### config.mk
export PLATFORM = ihp-sg13g2
export DESIGN_NAME = md_unit_flat
export DESIGN_NICKNAME = d
export VERILOG_FILES = /design/src/rtl/md_pkg.sv /design/src/rtl/md_unit_if.sv /design/src/rtl/md_step.sv /design/src/rtl/md_unit.sv /design/src/flat_wrapper.sv
export SDC_FILE = /design/constraint.sdc
export NUM_CORES = 1
export LEC_CHECK = 0
export BUFFER_PORTS_ARGS = -buffer_cell sg13g2_buf_2
export CORE_MARGIN = 24
export CORE_UTILIZATION = 45
export CTS_CLUSTER_DIAMETER = 200
export CTS_CLUSTER_SIZE = 8
export DETAILED_ROUTE_END_ITERATION = 7
export HOLD_SLACK_MARGIN = 0.03
export PLACE_DENSITY = 0.62
export SLEW_MARGIN = 30
export SYNTH_ARGS = -nofsm -noshare
export SYNTH_HDL_FRONTEND = slang
export SYNTH_SLANG_ARGS = --single-unit
### constraint.sdc
create_clock -name clk -period 2 [get_ports clk]
set_input_delay 0 -clock clk [delete_from_list [all_inputs] [get_ports clk]]
set_output_delay 0 -clock clk [all_outputs]
set_load 0.03 [all_outputs]
### src/rtl/md_pkg.sv
// md_pkg: shared definitions for the multiply/divide unit.
//   md_op_e    - op select encodings carried on the op port
//   md_state_e - sequencer states
//   MD_WIDTH   - operand width, MD_ITERS - iteration count
//   md_abs     - two's-complement magnitude helper
package md_pkg;

    localparam int unsigned MD_WIDTH = 32;
    localparam int unsigned MD_ITERS = 32;

    typedef enum logic [1:0] {
        MD_MULTU = 2'b00,
        MD_MULT  = 2'b01,
        MD_DIVU  = 2'b10,
        MD_DIV   = 2'b11
    } md_op_e;

    typedef enum logic [2:0] {
        MD_IDLE,
        MD_PREP,
        MD_ITER,
        MD_FIX,
        MD_DONE
    } md_state_e;

    // Magnitude of a signed value; 0x80000000 maps onto itself, which is
    // exactly the unsigned magnitude 2^31.
    function automatic logic [MD_WIDTH-1:0] md_abs(input logic [MD_WIDTH-1:0] v);
        return v[MD_WIDTH-1] ? -v : v;
    endfunction

endpackage

### src/rtl/md_unit_if.sv
// md_unit_if: request/response bundle for md_unit.
//   master (pipeline side): drives start/op/a/b and MTHI/MTLO strobes,
//                           observes busy/done/div_zero/hi/lo
//   slave  (md_unit side):  the reverse
import md_pkg::*;

interface md_unit_if;
    logic                start;
    logic [1:0]          op;
    logic [MD_WIDTH-1:0] a;
    logic [MD_WIDTH-1:0] b;
    logic                wr_hi;
    logic                wr_lo;
    logic [MD_WIDTH-1:0] wr_data;
    logic                busy;
    logic                done;
    logic                div_zero;
    logic [MD_WIDTH-1:0] hi;
    logic [MD_WIDTH-1:0] lo;

    modport master (
        output start, op, a, b, wr_hi, wr_lo, wr_data,
        input  busy, done, div_zero, hi, lo
    );

    modport slave (
        input  start, op, a, b, wr_hi, wr_lo, wr_data,
        output busy, done, div_zero, hi, lo
    );
endinterface

### src/rtl/md_step.sv
// md_step: one combinational multiply or divide iteration.
//   is_div   in  0 = shift-add multiply step, 1 = restoring divide step
//   acc      in  2*WIDTH accumulator ({P,Q} or {R,Q})
//   opnd     in  WIDTH   magnitude of the multiplier / divisor
//   acc_next out 2*WIDTH accumulator after the step
import md_pkg::*;

module md_step #(
    parameter int unsigned WIDTH = MD_WIDTH
) (
    input  logic               is_div,
    input  logic [2*WIDTH-1:0] acc,
    input  logic [WIDTH-1:0]   opnd,
    output logic [2*WIDTH-1:0] acc_next
);

    logic [WIDTH:0]   mul_sum;
    logic [WIDTH:0]   r_shift;
    logic             fits;
    logic [WIDTH-1:0] r_diff;

    always_comb begin
        // Multiply: conditional add into P with carry, then shift {carry,P,Q} right.
        mul_sum = {1'b0, acc[2*WIDTH-1:WIDTH]} +
                  (acc[0] ? {1'b0, opnd} : {(WIDTH+1){1'b0}});

        // Divide: R shifted left takes the top bit of Q, giving a 33-bit trial value.
        // When the trial fits, the true difference is below the divisor, so a
        // WIDTH-bit subtract is enough to form the new remainder.
        r_shift = acc[2*WIDTH-1:WIDTH-1];
        fits    = (r_shift >= {1'b0, opnd});
        r_diff  = r_shift[WIDTH-1:0] - opnd;

        if (is_div) begin
            acc_next = {(fits ? r_diff : r_shift[WIDTH-1:0]), acc[WIDTH-2:0], fits};
        end else begin
            acc_next = {mul_sum, acc[WIDTH-1:1]};
        end
    end

endmodule

### src/rtl/md_unit.sv
// md_unit: multi-cycle MULT/MULTU/DIV/DIVU sequencer with HI/LO registers.
//   clk    in  rising-edge clock
//   reset  in  synchronous active-high reset
//   bus    slave modport of md_unit_if:
//          start/op/a/b   operation request (sampled in IDLE or DONE)
//          wr_hi/wr_lo/wr_data  MTHI/MTLO writes (IDLE or DONE, start wins)
//          busy/done/div_zero/hi/lo  status and architectural HI/LO
import md_pkg::*;

module md_unit #(
    parameter int unsigned WIDTH = MD_WIDTH,
    parameter int unsigned ITERS = MD_ITERS
) (
    input  logic       clk,
    input  logic       reset,
    md_unit_if.slave   bus
);

    localparam int unsigned CNT_W = $clog2(ITERS) + 1;

    md_state_e          state_q, state_d;
    logic [CNT_W-1:0]   cnt_q, cnt_d;
    md_op_e             op_q, op_d;
    logic [2*WIDTH-1:0] acc_q, acc_d;
    logic [WIDTH-1:0]   opnd_q, opnd_d;
    logic               neg_res_q, neg_res_d;
    logic               neg_rem_q, neg_rem_d;
    logic [WIDTH-1:0]   hi_q, hi_d;
    logic [WIDTH-1:0]   lo_q, lo_d;
    logic               div_zero_q, div_zero_d;

    logic               is_div;
    logic               is_signed;
    logic [2*WIDTH-1:0] step_acc;

    assign is_div    = (op_q == MD_DIVU) || (op_q == MD_DIV);
    assign is_signed = (op_q == MD_MULT) || (op_q == MD_DIV);

    md_step #(.WIDTH(WIDTH)) u_step (
        .is_div   (is_div),
        .acc      (acc_q),
        .opnd     (opnd_q),
        .acc_next (step_acc)
    );

    always_comb begin
        state_d    = state_q;
        cnt_d      = cnt_q;
        op_d       = op_q;
        acc_d      = acc_q;
        opnd_d     = opnd_q;
        neg_res_d  = neg_res_q;
        neg_rem_d  = neg_rem_q;
        hi_d       = hi_q;
        lo_d       = lo_q;
        div_zero_d = div_zero_q;

        unique case (state_q)
            MD_IDLE, MD_DONE: begin
                if (bus.start) begin
                    // Raw operands are parked in acc/opnd; PREP turns them into magnitudes.
                    state_d    = MD_PREP;
                    op_d       = md_op_e'(bus.op);
                    acc_d      = {{WIDTH{1'b0}}, bus.a};
                    opnd_d     = bus.b;
                    div_zero_d = 1'b0;
                end else begin
                    state_d = MD_IDLE;
                    if (bus.wr_hi) hi_d = bus.wr_data;
                    if (bus.wr_lo) lo_d = bus.wr_data;
                end
            end

            MD_PREP: begin
                cnt_d = '0;
                if (is_div && (opnd_q == '0)) begin
                    hi_d       = acc_q[WIDTH-1:0];
                    lo_d       = '1;
                    div_zero_d = 1'b1;
                    state_d    = MD_DONE;
                end else begin
                    if (is_signed) begin
                        acc_d     = {{WIDTH{1'b0}}, md_abs(acc_q[WIDTH-1:0])};
                        opnd_d    = md_abs(opnd_q);
                        neg_res_d = acc_q[WIDTH-1] ^ opnd_q[WIDTH-1];
                        neg_rem_d = is_div & acc_q[WIDTH-1];
                    end else begin
                        neg_res_d = 1'b0;
                        neg_rem_d = 1'b0;
                    end
                    state_d = MD_ITER;
                end
            end

            MD_ITER: begin
                acc_d = step_acc;
                cnt_d = cnt_q + CNT_W'(1);
                if (cnt_q == CNT_W'(ITERS - 1)) state_d = MD_FIX;
            end

            MD_FIX: begin
                if (is_div) begin
                    lo_d = neg_res_q ? -acc_q[WIDTH-1:0]       : acc_q[WIDTH-1:0];
                    hi_d = neg_rem_q ? -acc_q[2*WIDTH-1:WIDTH] : acc_q[2*WIDTH-1:WIDTH];
                end else begin
                    {hi_d, lo_d} = neg_res_q ? -acc_q : acc_q;
                end
                state_d = MD_DONE;
            end

            default: state_d = MD_IDLE;
        endcase
    end

    always_ff @(posedge clk) begin
        if (reset) begin
            state_q    <= MD_IDLE;
            cnt_q      <= '0;
            op_q       <= MD_MULTU;
            acc_q      <= '0;
            opnd_q     <= '0;
            neg_res_q  <= 1'b0;
            neg_rem_q  <= 1'b0;
            hi_q       <= '0;
            lo_q       <= '0;
            div_zero_q <= 1'b0;
        end else begin
            state_q    <= state_d;
            cnt_q      <= cnt_d;
            op_q       <= op_d;
            acc_q      <= acc_d;
            opnd_q     <= opnd_d;
            neg_res_q  <= neg_res_d;
            neg_rem_q  <= neg_rem_d;
            hi_q       <= hi_d;
            lo_q       <= lo_d;
            div_zero_q <= div_zero_d;
        end
    end

    assign bus.busy     = (state_q == MD_PREP) || (state_q == MD_ITER) || (state_q == MD_FIX);
    assign bus.done     = (state_q == MD_DONE);
    assign bus.div_zero = div_zero_q;
    assign bus.hi       = hi_q;
    assign bus.lo       = lo_q;

endmodule

### src/flat_wrapper.sv
// flat-port wrapper written by rule: the top's interface ports become plain ports
module md_unit_flat 
#(
    parameter int unsigned WIDTH = MD_WIDTH,
    parameter int unsigned ITERS = MD_ITERS
)
  (clk, reset, bus_start, bus_op, bus_a, bus_b, bus_wr_hi, bus_wr_lo, bus_wr_data, bus_busy, bus_done, bus_div_zero, bus_hi, bus_lo);
  md_unit_if bus_i ();
  input  logic clk;
  input  logic reset;
  input wire logic [$bits(bus_i.start)-1:0] bus_start;
  input wire logic [$bits(bus_i.op)-1:0] bus_op;
  input wire logic [$bits(bus_i.a)-1:0] bus_a;
  input wire logic [$bits(bus_i.b)-1:0] bus_b;
  input wire logic [$bits(bus_i.wr_hi)-1:0] bus_wr_hi;
  input wire logic [$bits(bus_i.wr_lo)-1:0] bus_wr_lo;
  input wire logic [$bits(bus_i.wr_data)-1:0] bus_wr_data;
  output wire logic [$bits(bus_i.busy)-1:0] bus_busy;
  output wire logic [$bits(bus_i.done)-1:0] bus_done;
  output wire logic [$bits(bus_i.div_zero)-1:0] bus_div_zero;
  output wire logic [$bits(bus_i.hi)-1:0] bus_hi;
  output wire logic [$bits(bus_i.lo)-1:0] bus_lo;
  assign bus_i.start = bus_start;
  assign bus_i.op = bus_op;
  assign bus_i.a = bus_a;
  assign bus_i.b = bus_b;
  assign bus_i.wr_hi = bus_wr_hi;
  assign bus_i.wr_lo = bus_wr_lo;
  assign bus_i.wr_data = bus_wr_data;
  assign bus_busy = bus_i.busy;
  assign bus_done = bus_i.done;
  assign bus_div_zero = bus_i.div_zero;
  assign bus_hi = bus_i.hi;
  assign bus_lo = bus_i.lo;
  md_unit #(.WIDTH(WIDTH), .ITERS(ITERS)) u_core (.clk(clk), .reset(reset), .bus(bus_i));
endmodule
==> qor.yml <==
outcome:
  status: "complete, but fails checks"
  violations: "max-fanout violations, negative setup slack"
flow_run:
  max_cap_violations: 0
placed_design:
  place_area_sq_um: 36100
  dp.cells: 3189
  gp_congestion: 0.573
  dp_slack_ns: -0.431
  port_buffers: 169
  hpwlAfterDp_mm: 79.3
pwr:
  power_switching_mw: 3.22
  ir_worst_vdd_mv: 6.68
  power.share.switching_pct: 26.9
  comb_power_share_pct: 26.5
  seqPwrFrac_pct: 42.5
  leakagePower_nw: 1830
  internal_power_mw: 8.77
  clockPowerShare_pct: 31.0
  power.total_mw: 12.0
  power.density_nw_per_um2: 285
detailed_routing:
  postRouteWirelength_mm: 101
  first_pass_iters: 7
  via_per_inst: 6.25
  dr_total_vias: 21594
  wl_per_cell_um: 29.3
  dr.first_iter.drc_count: 1800
  post-route-drc-count: 0
  ant_nets: 0
timing:
  holdWs_ns: 0.105
  finalMaxSlewViolations: 0
  skew_ns: 0.00997
  rsz0062_at_grt: "true"
  fin_tns_setup_ns: -29.85
  worstMarginPinSlew_ns: 0.449
  max_slew_margin_pct: 82.1
  layout_min_cycle_time_ns: 2.34
  final-setup-viol-count: 139
  fmax_ghz: 0.426
  drv_fanout: 1
  final_hold_viol_count: 0
  final.period_utilization_pct: 117
  setup_ws_ns: -0.345
synth:
  syn_area_sq_um: 30800
  ys_ff_latch: 174
  synthFlopType: "dfrbpq_1"
  syn_avg_cell_area_sq_um: 12.3
  yosysWarnings: 1
  yosysSeqAreaShare_pct: 27.7
  synthCells: 2511
  yosysTopAreaCell: "dfrbpq_1"
  netlist-cell-type-count: 38
  yosysTopAreaCellShare_pct: 27.7
  synth_area_leaders: "dfrbpq_1 (28%), a21oi_1 (7.4%), o21ai_1 (7.1%), nor2_1 (6.2%), buf_1 (6.1%)"
  synthTopCellsByCount: "nor2_1 (264), buf_1 (260), a21oi_1 (250), o21ai_1 (240), nand2_1 (221)"
  yosysMostFrequentCell: "nor2_1"
global_route:
  grt_max_degree: 17
  grt.overflow.total: 0
  grt_pass1_wl_mm: 149
  grt_usage_pct: 13.2
  antenna_found_initial: 0
  grt_pass1_vias: 20613
setup_path:
  critPathLaunch: "u_core.opnd_q[0]"
  start_kind: "flop"
  max_stage_delay_ns: 0.22
  required_ns: 2.26
  critPathKind: "reg2reg"
  crit_path_end_kind: "flop"
  rrSetupSlack_ns: -0.34
  worstReg2RegEnd: "u_core.bus.lo[17]"
  crit_end: "u_core.bus.lo[17]"
  cp.arrival_ns: 2.61
  crit_slowest_cell: "or4_1"
  reg2reg_depth: 17
  crit_fanout: 8
  rr_startpoint: "u_core.opnd_q[0]"
  cp_cell_sequence: "buf_1, or4_1, nor4_2, nand4_1, buf_2, nor3_2, nand2b_2, nor4_2, buf_2, nand2_2, a21oi_2, a21oi_2, buf_8, buf_16, a221oi_1, a21oi_1, nor2_1"
clock_network:
  cts_tree: "built"
  cts_made_buffers: 49
  clock_latency_ns: 0.39
  cts_root_buffer: "buf_8"
  ctsLongestPathBuffers: 3
  cts_max_level: 5
  cts_sinks: 174
  clk_pin_slew_ns: 0.03
die:
  die_h_um: 310
  taps: 0
  core_area_sq_um: 67200
  pin_count: 170
  rows: 68
  start_util_pct: 45.8
  die_area_sq_um: 95900
  die_w_um: 310
finish:
  num-fill-cells: 3685
  final_util_pct: 62.7
  stdcell_count: 3453
  final_area_sq_um: 42100
  final_nets: 3544
  area_growth_pct: 36.7
  diodes: 0
  drive_gt1_share_pct: 17.1
worst_hold_path:
  hp-class: "in2reg"
==> placed cells by master, fill, tap and decap left out, drive strengths merged, types with 56 or more instances in the layout <==
cell type    instances
dfrbpq             174
nor2b               56
nor3               112
buf                987
nand2              222
nand2b              84
a221oi              65
xnor2              102
tiehi              174
dlygate4sd3        101
inv                 92
o21ai              240
xor2                62
nand3               74
nor2               266
a21oi              254
a22oi              114
==> worst min-delay path by stage <==
stage | start | end | slack [ns] | cells after the start
2_1_floorplan | bus_op[0] | u_core.op_q[0] | 0.11 | 2
3_3_place_gp | bus_op[0] | u_core.op_q[0] | 0.18 | 3
3_5_place_dp | bus_b[0] | u_core.opnd_q[0] | 0.18 | 3
4_1_cts | bus_wr_lo | u_core.bus.lo[19] | 0.08 | 5
5_1_grt | bus_wr_lo | u_core.bus.lo[9] | 0.08 | 5
6_report | bus_wr_lo | u_core.bus.lo[9] | 0.10 | 5
==> power groups by stage <==
stage	clock, mW	sequential, mW	combinational (mW)
2_1_floorplan	0	5.14	1.63
6_report	3.72	5.10	3.18
3_5_place_dp	0	5.13	2.53
3_3_place_gp	0	5.13	2.50
4_1_cts	3.72	5.09	2.96
5_1_grt	3.88	5.11	3.43
==> timing repair <==
item,CTS,global route
setup buffers,91,45
resized for setup,213,134
hold endpoints to repair,134,0
pin swaps,131,81
setup endpoints to repair,139,148
hold buffers,101,0
==> flip-flops by register name, indices dropped and copies added (netlist names) <==
signal / flops
u_core.op_q: 2
u_core.bus.lo: 32
u_core.cnt_q: 6
u_core.bus.div_zero: 1
u_core.state_q: 3
u_core.neg_res_q: 1
u_core.bus.hi: 32
u_core.opnd_q: 32
u_core.acc_q: 64
u_core.neg_rem_q: 1
==> cell families after synthesis <==
logic type             Yosys count  share of synthesized area (%)
flip-flops                     174                           27.7
other                            1                         0.0235
AND/OR/NAND/NOR               1006                           28.3
buffers and inverters          411                           10.6
AO/OA/AOI/OAI                  721                           23.7
XOR/XNOR                       164                           7.72
multiplexers                    34                           2.00
==> critical path, delay by kind of cell, from the launching register on <==
kind / cells / cell delay, ns
AOI/OAI and AO/OA: 4 / 0.48
buffers and inverters: 5 / 0.54
DFF: 1 / 0.18
and+or+nand+nor: 8 / 1.01
==> routing by layer <==
metal,vias to the layer above,wire length [um],global-route usage [%],share of wire [%]
Metal4,17,8700,1.37,8.6
Metal5,-,108,0,0.11
Metal1,10456,-,-,-
Metal3,1133,43000,20.2,42
Metal2,9988,49400,32.6,49
==> final cells by class <==
type                       count  area [sq um]  share of cell area (%)
sequential                   174          8540                    20.3
tie                          174          1260                    3.00
timing repair buffer        1039         10400                    24.8
clock inverter                14          76.2                   0.181
clock buffer                  49          1500                    3.57
inverter                      78           426                    1.01
multi-input combinational   1925         19900                    47.2
(Power assumes the default switching activity.)
